**src/rtl/pool_wr_serializer.sv**
```systemverilog
// Splits 64-bit pooled words into two 32-bit SRAM writes (low half first) behind a small FIFO.
// Optional feature: define POOL_WR_OVF_CNT_EN to count dropped pool_valid strobes on ovf_cnt.
module pool_wr_serializer #(
    parameter int unsigned ADDR_W     = 12,
    parameter int unsigned FIFO_DEPTH = 4,
    parameter int unsigned CNT_W      = 12
) (
    input  logic              clk,
    input  logic              rst,
    input  logic              start,
    input  logic [ADDR_W-1:0] base_addr,
    input  logic [CNT_W-1:0]  total_words,
    input  logic              pool_valid,
    input  logic [63:0]       pool_data,
    output logic              mem_wen,
    output logic [ADDR_W-1:0] mem_addr,
    output logic [31:0]       mem_wdata,
    input  logic              mem_ready,
    output logic              busy,
    output logic              done,
    output logic              ovf,
    output logic [7:0]        ovf_cnt
);

    localparam int unsigned PTR_W = $clog2(FIFO_DEPTH);

    typedef enum logic [1:0] {StIdle, StLo, StHi} state_e;

    state_e            state_q, state_d;
    logic [63:0]       fifo_q [FIFO_DEPTH];
    logic [PTR_W-1:0]  wr_ptr_q, wr_ptr_d, rd_ptr_q, rd_ptr_d;
    logic [PTR_W:0]    count_q, count_d;
    logic [ADDR_W-1:0] addr_q, addr_d;
    logic [CNT_W-1:0]  word_cnt_q, word_cnt_d, total_q, total_d;
    logic              busy_q, busy_d, done_q, done_d, ovf_q, ovf_d;
    logic              full, xfer, pop, push, drop, last;
    logic [CNT_W:0]    word_cnt_inc;
    logic [63:0]       head;

    assign full         = count_q == (PTR_W+1)'(FIFO_DEPTH);
    assign xfer         = (state_q != StIdle) && mem_ready;
    assign pop          = xfer && (state_q == StHi);
    // A pop in the same cycle frees the slot the incoming word needs.
    assign push         = pool_valid && busy_q && (!full || pop);
    assign drop         = pool_valid && busy_q && full && !pop;
    assign word_cnt_inc = {1'b0, word_cnt_q} + (CNT_W+1)'(2);
    assign last         = word_cnt_inc >= {1'b0, total_q};
    assign head         = fifo_q[rd_ptr_q];

    always_comb begin
        state_d    = state_q;
        wr_ptr_d   = wr_ptr_q;
        rd_ptr_d   = rd_ptr_q;
        count_d    = count_q;
        addr_d     = addr_q;
        word_cnt_d = word_cnt_q;
        total_d    = total_q;
        busy_d     = busy_q;
        done_d     = done_q;
        ovf_d      = ovf_q;

        if (start) begin
            state_d    = StIdle;
            wr_ptr_d   = '0;
            rd_ptr_d   = '0;
            count_d    = '0;
            addr_d     = base_addr;
            word_cnt_d = '0;
            total_d    = total_words;
            busy_d     = total_words != '0;
            done_d     = total_words == '0;
            ovf_d      = 1'b0;
        end else begin
            if (push) wr_ptr_d = wr_ptr_q + PTR_W'(1);
            if (pop)  rd_ptr_d = rd_ptr_q + PTR_W'(1);
            case ({push, pop})
                2'b10:   count_d = count_q + (PTR_W+1)'(1);
                2'b01:   count_d = count_q - (PTR_W+1)'(1);
                default: count_d = count_q;
            endcase
            if (drop) ovf_d = 1'b1;
            if (xfer) addr_d = addr_q + ADDR_W'(1);

            case (state_q)
                StIdle: begin
                    // Looking at push as well gives one-cycle latency from an empty FIFO.
                    if (busy_q && (count_q != '0 || push)) state_d = StLo;
                end
                StLo: begin
                    if (xfer) state_d = StHi;
                end
                StHi: begin
                    if (xfer) begin
                        word_cnt_d = word_cnt_inc[CNT_W-1:0];
                        if (last) begin
                            state_d  = StIdle;
                            busy_d   = 1'b0;
                            done_d   = 1'b1;
                            wr_ptr_d = '0;
                            rd_ptr_d = '0;
                            count_d  = '0;
                        end else if (count_d != '0) begin
                            state_d = StLo;
                        end else begin
                            state_d = StIdle;
                        end
                    end
                end
                default: state_d = StIdle;
            endcase
        end
    end

    always_ff @(posedge clk) begin
        if (rst) begin
            state_q    <= StIdle;
            wr_ptr_q   <= '0;
            rd_ptr_q   <= '0;
            count_q    <= '0;
            addr_q     <= '0;
            word_cnt_q <= '0;
            total_q    <= '0;
            busy_q     <= 1'b0;
            done_q     <= 1'b0;
            ovf_q      <= 1'b0;
        end else begin
            state_q    <= state_d;
            wr_ptr_q   <= wr_ptr_d;
            rd_ptr_q   <= rd_ptr_d;
            count_q    <= count_d;
            addr_q     <= addr_d;
            word_cnt_q <= word_cnt_d;
            total_q    <= total_d;
            busy_q     <= busy_d;
            done_q     <= done_d;
            ovf_q      <= ovf_d;
        end
    end

    // Storage needs no reset: mem_wdata is forced to zero whenever the FSM is idle.
    always_ff @(posedge clk) begin
        if (push && !start && !rst) fifo_q[wr_ptr_q] <= pool_data;
    end

    always_comb begin
        mem_wdata = '0;
        if (state_q == StLo)      mem_wdata = head[31:0];
        else if (state_q == StHi) mem_wdata = head[63:32];
    end

    assign mem_wen  = state_q != StIdle;
    assign mem_addr = addr_q;
    assign busy     = busy_q;
    assign done     = done_q;
    assign ovf      = ovf_q;

`ifdef POOL_WR_OVF_CNT_EN
    logic [7:0] ovf_cnt_q;

    always_ff @(posedge clk) begin
        if (rst || start) begin
            ovf_cnt_q <= '0;
        end else if (drop && ovf_cnt_q != 8'hFF) begin
            ovf_cnt_q <= ovf_cnt_q + 8'd1;
        end
    end

    assign ovf_cnt = ovf_cnt_q;
`else
    assign ovf_cnt = 8'h00;
`endif

endmodule

```
**config.mk**
```make
export PLATFORM = asap7
export DESIGN_NAME = pool_wr_serializer
export DESIGN_NICKNAME = d
export VERILOG_FILES = /design/src/rtl/pool_wr_serializer.sv
export SDC_FILE = /design/constraint.sdc
export NUM_CORES = 1
export LEC_CHECK = 0
export CELL_PAD_IN_SITES_DETAIL_PLACEMENT = 1
export CELL_PAD_IN_SITES_GLOBAL_PLACEMENT = 1
export CORE_AREA = 1 1 32.4 20.1
export CORNER = TC
export DETAILED_ROUTE_END_ITERATION = 8
export DIE_AREA = 0 0 33.4 21.1
export DONT_BUFFER_PORTS = 1
export PLACE_DENSITY_LB_ADDON = 0.25
export SKIP_LAST_GASP = 1
export SLEW_MARGIN = 20
export SYNTH_ARGS = -nofsm -noshare
export SYNTH_HDL_FRONTEND = slang
export SYNTH_SLANG_ARGS = --single-unit
```
**constraint.sdc**
```tcl
# times in ps, capacitances in fF
create_clock -name clk -period 980 [get_ports clk]
set_input_delay 98 -clock clk [delete_from_list [all_inputs] [get_ports clk]]
set_output_delay 98 -clock clk [all_outputs]
set_load 2 [all_outputs]
```
## Word level (Yosys, flattened, before mapping)

Memory sizes are Yosys's and may differ from the RTL's. A register that Yosys moved wholly into a read port is not among the register bits.
Cells that the tools add are included.

| word-level totals | value |
|---|---|
| flip-flop bits (word level) | 48 |
| RAM bits | 256 |
| input port bits | 93 |
| output and inout port bits | 56 |
| logic and storage cells | 88 |
| memories | 1 |

| cells by class | value |
|---|---|
| add/sub/neg operators | 6 |
| magnitude comparators | 1 |
| equal/unequal tests | 8 |
| mux-type cells | 34 |
| reduce and logical (&&, ||, !) cells | 28 |

Memory list:

| name | depth | bits a word | read ports | clocked after memory_dff | write ports | line | source |
|---|---|---|---|---|---|---|---|
| fifo_q | 4 | 64 | 1 | 1 | 1 | 30 | `logic [63:0] fifo_q [FIFO_DEPTH];` |

Operators by type and width:

| operator | count |
|---|---|
| two-way mux 32 bit | 2 |
| two-way mux 12 bit | 2 |
| two-way mux 2 bit | 12 |
| adder 12 x 2 -> 13 bit (second input constant) | 1 |
| >= comparator 13 x 12 -> 1 bit | 1 |
| adder 12 x 1 -> 12 bit (second input constant) | 1 |
| zero test 12 bit | 1 |
| two-way mux 1 bit | 12 |
| two-way mux 3 bit | 4 |
| nonzero test 12 bit | 1 |
| logical AND 1 bit | 9 |
| nonzero test 2 bit | 4 |
| inequality test 2 bit (second input constant) | 3 |
| one-hot mux 2 bit (3 select lines) | 1 |
| one-hot mux 3 bit (2 select lines) | 1 |
| AND reduction 3 bit | 2 |
| nonzero test 3 bit | 2 |
| adder 2 x 1 -> 2 bit (second input constant) | 2 |
| == test 2 x 1 -> 1 bit (second input constant) | 2 |
| == test 2 bit (second input constant) | 2 |
| zero test 1 bit | 4 |
| adder 3 x 1 -> 3 bit (second input constant) | 1 |
| == test 3 bit (second input constant) | 1 |
| subtractor 3 x 1 -> 3 bit (second input constant) | 1 |
| 4 further kinds | 5 |

## Logic depth before layout (Yosys ltp)

Gate-level depths: netlist of the first run.

| depth | value |
|---|---|
| word-level depth | 13 |
| gate-level depth with buffers | 11 |
| depth with buffers taken out | 9 |

## Least setup slack after synthesis of the first run

No wires, ideal clock.

| timing path | value |
|---|---|
| path type | register -> register |
| start | register word_cnt_q[2] |
| end | register busy_q, in the netlist busy |
| setup time | 6.3 ps |
| arrival time | 437.8 ps |
| data required time | 973.7 ps |
| path slack | 535.9 ps |
| cell stages (with the launch flop) | 12 |
| path buffers | 2 |
| clock period less this slack | 444.1 ps |
| cell sequence | DFFHQNx1 -> BUFx6f -> OR4x2 -> BUFx6f -> OR4x1 -> INVx1 -> FAx1 -> OR4x1 -> OR3x1 -> OR4x1 -> AO31x2 -> AO32x1 |

| on the way | value |
|---|---|
| cells in the longest elaborated chain, start to end | 4 |

RTL lines:

| element | line | source |
|---|---|---|
| start: declaration | 34 | `logic [CNT_W-1:0] word_cnt_q, word_cnt_d, total_q, total_d;` |
| start signal: assignment | 132 | `word_cnt_q <= word_cnt_d;` |
| adder 12 x 2 -> 13 bit | 46 | `assign word_cnt_inc = {1'b0, word_cnt_q} + (CNT_W+1)'(2);` |
| >= comparator 13 x 12 -> 1 bit | 47 | `assign last = word_cnt_inc >= {1'b0, total_q};` |
| nonzero test 2 bit (no line) | - |  |
| AND reduction 3 bit (no line) | - |  |
| end signal: assignment | 134 | `busy_q <= busy_d;` |
| end: declaration | 35 | `logic busy_q, busy_d, done_q, done_d, ovf_q, ovf_d;` |

No other way between the ends.
A chain may end at the register's enable or synchronous reset.

==> reports/summary.txt, run 1 <==
Outcome = complete, no violations
Avg Cell Area, Syn = 0.123 um2
Ant diodes = 0
Clock group share of total power = 34.1%
CP required = 882 ps
Die height = 21.1 um
Ranking of synthesized cells by area = DFFHQNx1, AO21x1, NOR2x1
Worst-margin pin slew = 242 ps
Iteration-0 DRC Markers = 305
R2R depth = 9
Synth warnings = 1
Worst-path clk slew = 20 ps
Setup crit start kind = flop
Post-synthesis sequential area ratio = 42.0%
ANT nets after route = 0
Distinct cells, synth = 34
Unrepaired setup endpoints after global routing = no
Post-place setup slack = 491 ps
CP max FO = 105
VDD IR-drop max = 1.52 mV
GRT Total Usage = 7.47%
Post-DR vias/cell = 7.32
Final hold violation count = 0
Hold path cells = 1
Tmin final = 618 ps
Final Max Slew Viols = 0
Final wirelength = 4440 um
Initial core utilization = 35.5%
Core area = 593 um2
Vias = 13300
Post-CTS setup buffer count = 0
Post-CTS resize count = 0
Main flop type after synthesis = DFFHQNx1
Max Cap Viol = 0
DP Wirelength = 2700 um
Later-pin clock latency in the skew report = 88 ps
CP max stage delay = 142 ps
Drt wl/cell = 2.45 um
Final instance area = 216 um2
M3 wire len = 1930 um
Hold WC Path Type = in -> reg
Placed Area = 208 um2
Reg power frac = 52.3%
Fin Setup TNS = 0 ps
Synth top area share = 42.0%
Max Buffers Root-to-Sink = 3
Vias in the first global route = 12900
DRT Pass-1 Iters = 4
Async S/R FF share, synth = 0%
Htree depth = 1
Non-Filler Instances = 1813
Overflow after GRT = 0
Critical-path cell list = BUFx6f > NAND2x1 > OA211x2 > OA21x2 > AO21x1
Static Leakage = 200 nW
Max_slew headroom = 24.4%
Layout area overhead = 2.81%
Placed Cells = 1779
Drt drc = 0
Nets = 1721
Fin worst setup slack = 362 ps
Global-route wire length before repair = 6890 um
WL M2 = 2010 um
Post-route clock period utilization = 63.1%
CP arrival = 520 ps
RD Place Congestion = 0.530
Clock root cell = BUFx8
Clk sinks = 303
Pin count of the biggest net entering global routing = 129
Slowest-stage cell, CP = DFFHQNx3
Mapped Area = 210 um2
Flops & latches, synth = 303
Layout Skew = 8.87 ps
Fmax = 1.62 GHz
CP endpoint kind = output port
Routed wl M4 = 308 um
Die Wd = 33.4 um
Boundary Pins = 149
Post-Syn Instances = 1717
Port Buf Inserts = 0
Final setup violation count = 0
Pint = 0.654 mW
Layout cell share with drive strength beyond 1 = 16.2%
Row cnt = 70
Power Dens Cells = 3940 mW/mm2
CTS buffer count = 18
Dominant cell type by area after synthesis = DFFHQNx1
Comb pwr share = 13.6%
Die area = 705 um2
Net Sw Power = 0.199 mW
Switching portion of total power = 23.4%
CTS tree = built
Setup CP Type = reg -> out
## stage by stage
stage / power (mW) / hold slack [ps] / utilization [%]
6_report: 0.853 / 10.8 / 36.5
5_1_grt: 0.878 / 4.80 / 36.5
4_1_cts: 0.861 / 5.52 / 36.3
3_5_place_dp: 0.574 / 70.3 / 35.0
3_3_place_gp: 0.572 / 70.8 / 35.0
2_1_floorplan: 0.565 / 67.7 / -
## power by group through the flow
| stage | clock network, mW | registers (mW) | logic, mW |
|---|---|---|---|
| 3_3_place_gp | 0 | 0.458 | 0.114 |
| 4_1_cts | 0.298 | 0.447 | 0.116 |
| 3_5_place_dp | 0 | 0.458 | 0.115 |
| 5_1_grt | 0.307 | 0.448 | 0.123 |
| 6_report | 0.291 | 0.446 | 0.116 |
| 2_1_floorplan | 0 | 0.456 | 0.109 |
## cell families after synthesis
group,synth area share (%)
AOI/OAI and AO/OA,25.6
buffers and inverters,8.12
other,0.0208
and+or+nand+nor,22.4
DFF,42.0
adders and majority gates,0.0970
xor gates and xnor gates,1.77
## final cells by class
class / count / area [um2]
tie: 8 / 0.350
fill: 3388 / 377
clock buffer: 30 / 7.63
inverter: 169 / 7.41
sequential: 303 / 88.4
multi-input combinational: 1114 / 105
timing repair buffer: 13 / 2.49
tap: 176 / 5.13
## registers in the layout, summed over array words and instances (netlist names)
name and cells:
mem_addr 12, word_cnt_q 11, rd_ptr_q 2, count_q 3, ovf 1, done 1, busy 1, wr_ptr_q 2
state_q 2, fifo_q 256, total_q 12
## worst max-delay path, delay by kind of cell, from the launching register on
family	cells	cell delay, ps
buffers and inverters	1	81
and+or+nand+nor	1	44
DFF	1	142
AOI/OAI and AO/OA	3	84
## cell usage after synthesis, types with 2 or more instances
master / instances
OA211x2: 114
BUFx6f: 3
AOI21x1: 2
OR5x1: 4
DFFHQNx1: 303
OA21x2: 52
XOR2x2: 6
AO32x1: 2
OR4x1: 15
XNOR2x1: 2
NAND2x1: 129
OAI21x1: 8
NOR2x1: 302
BUFx2: 127
XNOR2x2: 15
AND4x2: 3
AND2x2: 20
OR2x2: 5
OR3x1: 17
INVx1: 169
AND4x1: 8
AOI211x1: 2
AND3x1: 25
AO21x1: 374
## worst paths after layout
kind / from / endpoint / slack, ps
hold reg to reg: word_cnt_q[8]$_SDFFE_PP0P_ / word_cnt_q[8]$_SDFFE_PP0P_ / 71
setup / recovery: rd_ptr_q[1]$_SDFF_PP0_ / mem_wdata[23] / 362
hold / removal: pool_data[59] / fifo_q[1][59]$_DFFE_PP_ / 11
setup reg to reg: word_cnt_q[1]$_SDFFE_PP0P_ / busy$_SDFFE_PP0P_ / 485
## repair_timing
item / CTS / global route
endpoints found under the hold margin: 5 / 0
hold buffers: 1 / 0
setup endpoints to repair: 0 / 0
## layer usage
layer	up-vias	track usage, %	share of wire, %
M5	0	1.96	4.5
M7	-	0	0
M6	0	0	0
M2	7255	18.4	45
M1	5463	-	-
M4	146	2.47	6.9
M3	400	13.8	43
## layout by cell type, fill, tap and decap left out, types with 2 or more instances in the layout
| cell | n |
|---|---|
| AO21x1 | 374 |
| NOR2x1 | 302 |
| DFFHQNx1 | 301 |
| INVx1 | 168 |
| NAND2x1 | 129 |
| OA211x2 | 114 |
| OA21x2 | 52 |
| AND3x1 | 25 |
| AND2x2 | 20 |
| OR3x1 | 17 |
| BUFx16f | 16 |
| OR4x1 | 15 |
| XNOR2x2 | 15 |
| OAI21x1 | 8 |
| AND4x1 | 8 |
| TIELOx1 | 8 |
| XOR2x2 | 6 |
| BUFx10 | 6 |
| OR2x2 | 5 |
| OR5x1 | 4 |
| BUFx2 | 4 |
| BUFx4f | 4 |
| BUFx6f | 4 |
| AND4x2 | 3 |
| BUFx8 | 3 |
| BUFx24 | 3 |
| AOI211x1 | 2 |
| XNOR2x1 | 2 |
| AOI21x1 | 2 |
| AO32x1 | 2 |
Power figures use the tool's default switching activity.
==> run 2, diff against run 1 <==
==> constraint.sdc (replaced) <==
# times in ps, capacitances in fF
create_clock -name clk -period 620 [get_ports clk]
set_input_delay 62 -clock clk [delete_from_list [all_inputs] [get_ports clk]]
set_output_delay 62 -clock clk [all_outputs]
set_load 2 [all_outputs]
==> run 2 against run 1 <==
Net effect:
- sequential power grew 58%
- sequential share of layout area shrank 3.1 points
- largest power group unchanged
- critical endpoint is now fifo_q[0][38]$_DFFE_PP_
- first-iteration DRC count shrank 18%
- sequential cell count is the same
- die area is the same
- largest cell class unchanged
- combinational power grew 91%
- critical path depth grew 4
- count of clock-buffer cells in the layout shrank 4
- non-clock buffer count grew 242
==> reports/summary.txt, run 2 (synthesized netlist as in run 1, its figures left out) <==
Outcome = complete, no violations (unchanged)
CTS tree = built (unchanged)
Post-CTS setup buffer count = 0 (unchanged)
Setup crit start kind = flop (unchanged)
HP Start = base_addr[8] (was pool_data[59])
CP endpoint kind = flop (was output port)
Initial core utilization = 35.5% (unchanged)
Reg power frac = 51.6% (was 52.3%)
Net Sw Power = 0.340 mW (was 0.199 mW)
Setup CP Type = reg -> reg (was reg -> out)
Global-route wire length before repair = 7250 um (was 6890 um)
Commonest non-fill, non-tap cell in the layout = AO21x1 (unchanged)
Hold WC Path Type = in -> reg (unchanged)
Pin count of the biggest net entering global routing = 129 (unchanged)
Final wirelength = 4650 um (was 4440 um)
Setup crit start = state_q[0]$_SDFFE_PP0P_ (was rd_ptr_q[1]$_SDFF_PP0_)
Total power = 1.37 mW (was 0.853 mW)
Hold path cells = 4 (was 1)
FF-to-FF setup slack = 108 ps (was 485 ps)
Fmax = 1.95 GHz
Worst-path clk slew = 17 ps (was 20 ps)
Max Buffers Root-to-Sink = 3 (unchanged)
Drt wl/cell = 2.26 um (was 2.45 um)
RD Place Congestion = 0.533 (was 0.530)
Overflow after GRT = 0 (unchanged)
Later-pin clock latency in the skew report = 88 ps (about the same)
Worst R2R End = fifo_q[0][38]$_DFFE_PP_ (was busy$_SDFFE_PP0P_)
Max_slew headroom = 5.71% (was 24.4%)
Iteration-0 DRC Markers = 249 (was 305)
Clk sinks = 303 (unchanged)
Die area = 705 um2 (unchanged)
Final setup violation count = 0 (unchanged)
Ant diodes = 0 (unchanged)
Fin Setup TNS = 0 ps (unchanged)
Port Buf Inserts = 0 (unchanged)
Post-DR vias/cell = 7.06 (was 7.32)
Post-route clock period utilization = 82.6%
Vias in the first global route = 14100 (was 12900)
Die Wd = 33.4 um (unchanged)
CTS buffer count = 18 (unchanged)
Critical R2R Launch = state_q[0]$_SDFFE_PP0P_ (was word_cnt_q[1]$_SDFFE_PP0P_)
Layout area overhead = 11.2% (was 2.81%)
Layout Skew = 8.06 ps (was 8.87 ps)
CP required = 700 ps (was 882 ps)
Core area = 593 um2 (unchanged)
Unrepaired setup endpoints after global routing = no (unchanged)
Htree depth = 1 (unchanged)
Nets = 1963 (was 1721)
Most frequent cells in the layout = AO21x1, NOR2x1, DFFHQNx1 (unchanged)
Placed Area = 209 um2 (was 208 um2)
Final hold violation count = 0 (unchanged)
ANT nets after route = 0 (unchanged)
DP Wirelength = 2800 um (was 2700 um)
Comb pwr share = 16.2% (was 13.6%)
WHS Endpoint = mem_addr[8]$_SDFFE_PP0P_ (was fifo_q[1][59]$_DFFE_PP_)
R2R depth = 9 (unchanged)
Switching portion of total power = 24.8% (was 23.4%)
Static Leakage = 221 nW (was 200 nW)
CP max FO = 128 (was 105)
Boundary Pins = 149 (unchanged)
Biggest register = fifo_q (unchanged)
Non-Filler Instances = 2057 (was 1813)
Die height = 21.1 um (unchanged)
Filler cells = 3631 (was 3388)
GRT Total Usage = 7.76% (was 7.47%)
Placed Cells = 1788 (was 1779)
Fin worst setup slack = 108 ps (was 362 ps)
Row cnt = 70 (unchanged)
Worst hold slack = 6.79 ps (was 10.8 ps)
Clock group share of total power = 32.3% (was 34.1%)
Pint = 1.03 mW (was 0.654 mW)
Tmin final = 512 ps
Final instance area = 234 um2 (was 216 um2)
Final Max Slew Viols = 0 (unchanged)
Max Cap Viol = 0 (unchanged)
VDD IR-drop max = 1.88 mV (was 1.52 mV)
Vias = 14500 (was 13300)
Post-place setup slack = 135 ps (was 491 ps)
Worst-margin pin slew = 302 ps (was 242 ps)
Final core area utilization = 39.5% (was 36.5%)
CP arrival = 592 ps (was 520 ps)
Layout cell share with drive strength beyond 1 = 27.1% (was 16.2%)
Clock root cell = BUFx8 (unchanged)
Power Dens Cells = 5840 mW/mm2 (was 3940 mW/mm2)
Number of flip-flops in the largest register = 256 (unchanged)
Drt drc = 0 (unchanged)
DRT Pass-1 Iters = 4 (unchanged)
-- run 2: cell count changes in the layout (fill, tap and decap cells not counted), moves of 2 or more --
cell    before  now
BUFx2        4  235
BUFx3        1    6
BUFx6f       4    9
INVx3        0    3
INVx5        0    2
-- run 2: repair_timing --
item                      in CTS  in global routing
hold buffers                 221                 14
resized for setup              0                  0
hold endpoints to repair     280                 15
-- run 2: worst max path at each step --
| stage | to | slack, ps | cells after the start |
|---|---|---|---|
| after floorplan | busy$_SDFFE_PP0P_ | 176 | 11 |
| after global placement | busy$_SDFFE_PP0P_ | 140 | 9 |
| after detailed placement | busy$_SDFFE_PP0P_ | 135 | 9 |
| after CTS | done$_SDFFE_PP0P_ | 125 | 10 |
| after global routing | done$_SDFFE_PP0P_ | 103 | 10 |
| final | fifo_q[0][38]$_DFFE_PP_ | 108 | 9 |
-- run 2: final cells by class --
class	instances	area (um2)	area share, %
tie	8	0.350	0.149
multi-input combinational	1114	105	44.8
tap	176	5.13	2.19
sequential	303	88.4	37.7
inverter	169	7.41	3.16
clock buffer	26	6.65	2.84
clock inverter	6	0.773	0.330
timing repair buffer	255	20.5	8.74
-- run 2: critical path, cell delays in order (launching register included) --
cell and delay, ps:
DFFHQNx1 70, INVx1 21, OR3x1 72, AO21x1 54, NOR3x1 27, AND3x1 31
BUFx10 47, NOR2x1 35, AO21x1 30, BUFx2 21
-- run 2: per-layer routing --
metal  wire length [um]  global-route usage, %  up-vias
M7                    0                      0        -
M2                 2080                   19.1     7931
M4                  274                   1.95      147
M3                 2130                   15.2      483
M1                    -                      -     5950
M5                  158                   1.61        2
M6                    6                      0        0
-- run 2: power groups by stage --
stage	Clock (mW)	Sequential, mW	Combinational (mW)
CTS	0.449	0.706	0.219
global placement	0	0.724	0.180
floorplan	0	0.721	0.172
detailed placement	0	0.725	0.182
finish	0.441	0.705	0.221
global route	0.466	0.707	0.234
==> run 3, diff against run 2 <==
==> constraint.sdc (replaced) <==
# times in ps, capacitances in fF
create_clock -name clk -period 465 [get_ports clk]
set_input_delay 46.5 -clock clk [delete_from_list [all_inputs] [get_ports clk]]
set_output_delay 46.5 -clock clk [all_outputs]
set_load 2 [all_outputs]
==> run 3 against run 2 <==
Net effect:
- sequential cell count unchanged
- via count increased by 3.1%
- critical endpoint is now done$_SDFFE_PP0P_
- register-to-register slack got worse by 90 ps
- die area unchanged
- global-route usage increased by 0.18 points
- critical path depth increased by 1
- core utilization increased by 0.67 points
- sequential share of layout area decreased by 0.63 points
- count of clock-buffer cells in the layout unchanged
- power increased by 32%
- fmax increased by 14%
==> reports/summary.txt, run 3 (synthesized netlist as in run 1, its figures left out) <==
Worst hold slack = 2.70 ps (was 6.79 ps)
Area occupied by multi-input gates = 105 um2 (unchanged)
Overflow after GRT = 0 (unchanged)
Setup crit start kind = flop (unchanged)
CP endpoint kind = flop (unchanged)
DP Wirelength = 2870 um (was 2800 um)
Drt wl/cell = 2.23 um (was 2.26 um)
Fin Setup TNS = 0 ps (unchanged)
Comb pwr share = 16.6% (was 16.2%)
Fin worst setup slack = 17.3 ps (was 108 ps)
Static Leakage = 226 nW (was 221 nW)
Tmin final = 448 ps (was 512 ps)
HP Start = pool_data[40] (was base_addr[8])
Outcome = complete, no violations (unchanged)
Final hold violation count = 0 (unchanged)
Worst-path clk slew = 18 ps (was 17 ps)
VDD IR-drop max = 2.42 mV (was 1.88 mV)
Layout Skew = 8.59 ps (was 8.06 ps)
Fmax = 2.23 GHz (was 1.95 GHz)
Ant diodes = 0 (unchanged)
CTS buffer count = 17 (was 18)
Slowest-stage cell, CP = DFFHQNx1 (was OR3x1)
Filler cells = 3629 (was 3631)
Most frequent cells in the layout = AO21x1, NOR2x1, DFFHQNx1 (unchanged)
Die height = 21.1 um (unchanged)
Power Dens Cells = 7570 mW/mm2 (was 5840 mW/mm2)
Port Buf Inserts = 0 (unchanged)
GRT Total Usage = 7.94% (was 7.76%)
Layout area overhead = 13.1% (was 11.2%)
Final setup violation count = 0 (unchanged)
CTS tree = built (unchanged)
Pint = 1.36 mW (was 1.03 mW)
Most frequent CP cell = OR4x1 (was AO21x1)
Iteration-0 DRC Markers = 282 (was 249)
Pin count of the biggest net entering global routing = 129 (unchanged)
Final Max Slew Viols = 0 (unchanged)
Critical-path cell list = OR4x1 > OR4x1 > INVx1 > FAx1 > OR4x1 > OR3x1 > OR4x1 > AO31x2 > AOI211x1 > BUFx2 (was INVx1 > OR3x1 > AO21x1 > NOR3x1 > AND3x1 > BUFx10 > NOR2x1 > AO21x1 > BUFx2)
Biggest register = fifo_q (unchanged)
CP required = 536 ps (was 700 ps)
Clock group share of total power = 31.2% (was 32.3%)
Switching portion of total power = 24.5% (was 24.8%)
Nets = 2026 (was 1963)
Non-Filler Instances = 2118 (was 2057)
Hold WC Path Type = in -> reg (unchanged)
CP max stage delay = 60 ps (was 72 ps)
Worst-margin pin slew = 254 ps (was 302 ps)
Layout cell share with drive strength beyond 1 = 29.4% (was 27.1%)
Total power = 1.80 mW (was 1.37 mW)
Post-place setup slack = 40.2 ps (was 135 ps)
Critical R2R Launch = word_cnt_q[8]$_SDFFE_PP0P_ (was state_q[0]$_SDFFE_PP0P_)
Initial core utilization = 35.5% (unchanged)
Max_slew headroom = 20.6% (was 5.71%)
Clk sinks = 303 (unchanged)
Post-DR vias/cell = 7.06 (about the same)
Htree depth = 1 (unchanged)
Max Cap Viol = 0 (unchanged)
Unrepaired setup endpoints after global routing = no (unchanged)
Reg power frac = 52.1% (was 51.6%)
Core area = 593 um2 (unchanged)
FF/Latch Area = 88.4 um2 (unchanged)
Global-route wire length before repair = 7420 um (was 7250 um)
RD Place Congestion = 0.537 (was 0.533)
Vias in the first global route = 14600 (was 14100)
Vias = 15000 (was 14500)
Row cnt = 70 (unchanged)
Final wirelength = 4730 um (was 4650 um)
DRT Pass-1 Iters = 4 (unchanged)
CP arrival = 519 ps (was 592 ps)
Setup crit start = word_cnt_q[8]$_SDFFE_PP0P_ (was state_q[0]$_SDFFE_PP0P_)
Later-pin clock latency in the skew report = 87 ps (was 88 ps)
Die area = 705 um2 (unchanged)
Number of flip-flops in the largest register = 256 (unchanged)
Placed Cells = 1800 (was 1788)
Max Buffers Root-to-Sink = 3 (unchanged)
Die Wd = 33.4 um (unchanged)
Commonest non-fill, non-tap cell in the layout = AO21x1 (unchanged)
Net Sw Power = 0.441 mW (was 0.340 mW)
Setup CP Type = reg -> reg (unchanged)
Clock root cell = BUFx8 (unchanged)
ANT nets after route = 0 (unchanged)
Boundary Pins = 149 (unchanged)
Post-route clock period utilization = 96.3% (was 82.6%)
CP max FO = 9 (was 128)
Drt drc = 0 (unchanged)
==> run 3: cell types whose count changed in the layout (fill, tap and decap cells not counted), sizes merged <==
cell / previous run / this run
BUF: 281 / 345
INV: 174 / 172
CKINVDC: 1 / 0
==> run 3: cell type report <==
class	count	share of cell area [%]
Timing Repair Buffer	319	10.6
Tap cell	176	2.16
Clock buffer	26	2.72
Clock inverter	3	0.0918
Inverter	169	3.11
Sequential cell	303	37.1
Multi-Input combinational cell	1114	44.1
Tie cell	8	0.147
==> run 3: repair_timing <==
action | CTS | global route
hold buffers | 277 | 12
endpoints found under the setup margin | 0 | 0
gates resized for setup | 0 | 0
hold endpoints to repair | 284 | 18
setup buffers | 0 | 0
==> run 3: power by group through the flow <==
stage	clock network, mW	registers (mW)	logic (mW)
final	0.563	0.939	0.300
after global routing	0.594	0.943	0.317
after CTS	0.573	0.941	0.299
after detailed placement	0	0.966	0.243
after global placement	0	0.965	0.240
after floorplan	0	0.961	0.230
==> run 3: final timing paths <==
| path | to | slack [ps] | cells past startpoint |
|---|---|---|---|
| worst max-delay path | done$_SDFFE_PP0P_ | 17 | 10 |
| worst max register to register | done$_SDFFE_PP0P_ | 17 | 10 |
| worst min-delay path | fifo_q[0][40]$_DFFE_PP_ | 3 | 3 |
| worst min register to register | word_cnt_q[8]$_SDFFE_PP0P_ | 72 | 2 |
==> run 3: metrics by stage <==
step / utilization, % / area (um2)
after floorplan: - / 211
after global placement: 35.5 / 210
after detailed placement: 35.5 / 210
after CTS: 40.0 / 237
after global routing: 40.2 / 238
final: 40.2 / 238
==> run 3: critical path, delay by kind of cell, from the launching register on <==
kind / cells / cell delay (ps)
simple gates: 5 / 224
flops: 1 / 60
fa+ha+maj: 1 / 46
buf+inv: 2 / 45
compound gates: 2 / 52
==> run 3: layer usage <==
metal	track usage [%]	routed length, um	vias up
M7	0	0	-
M6	0	0	0
M5	1.51	153	0
M4	1.65	230	144
M3	15.9	2200	437
M2	19.5	2140	8305
M1	-	-	6074
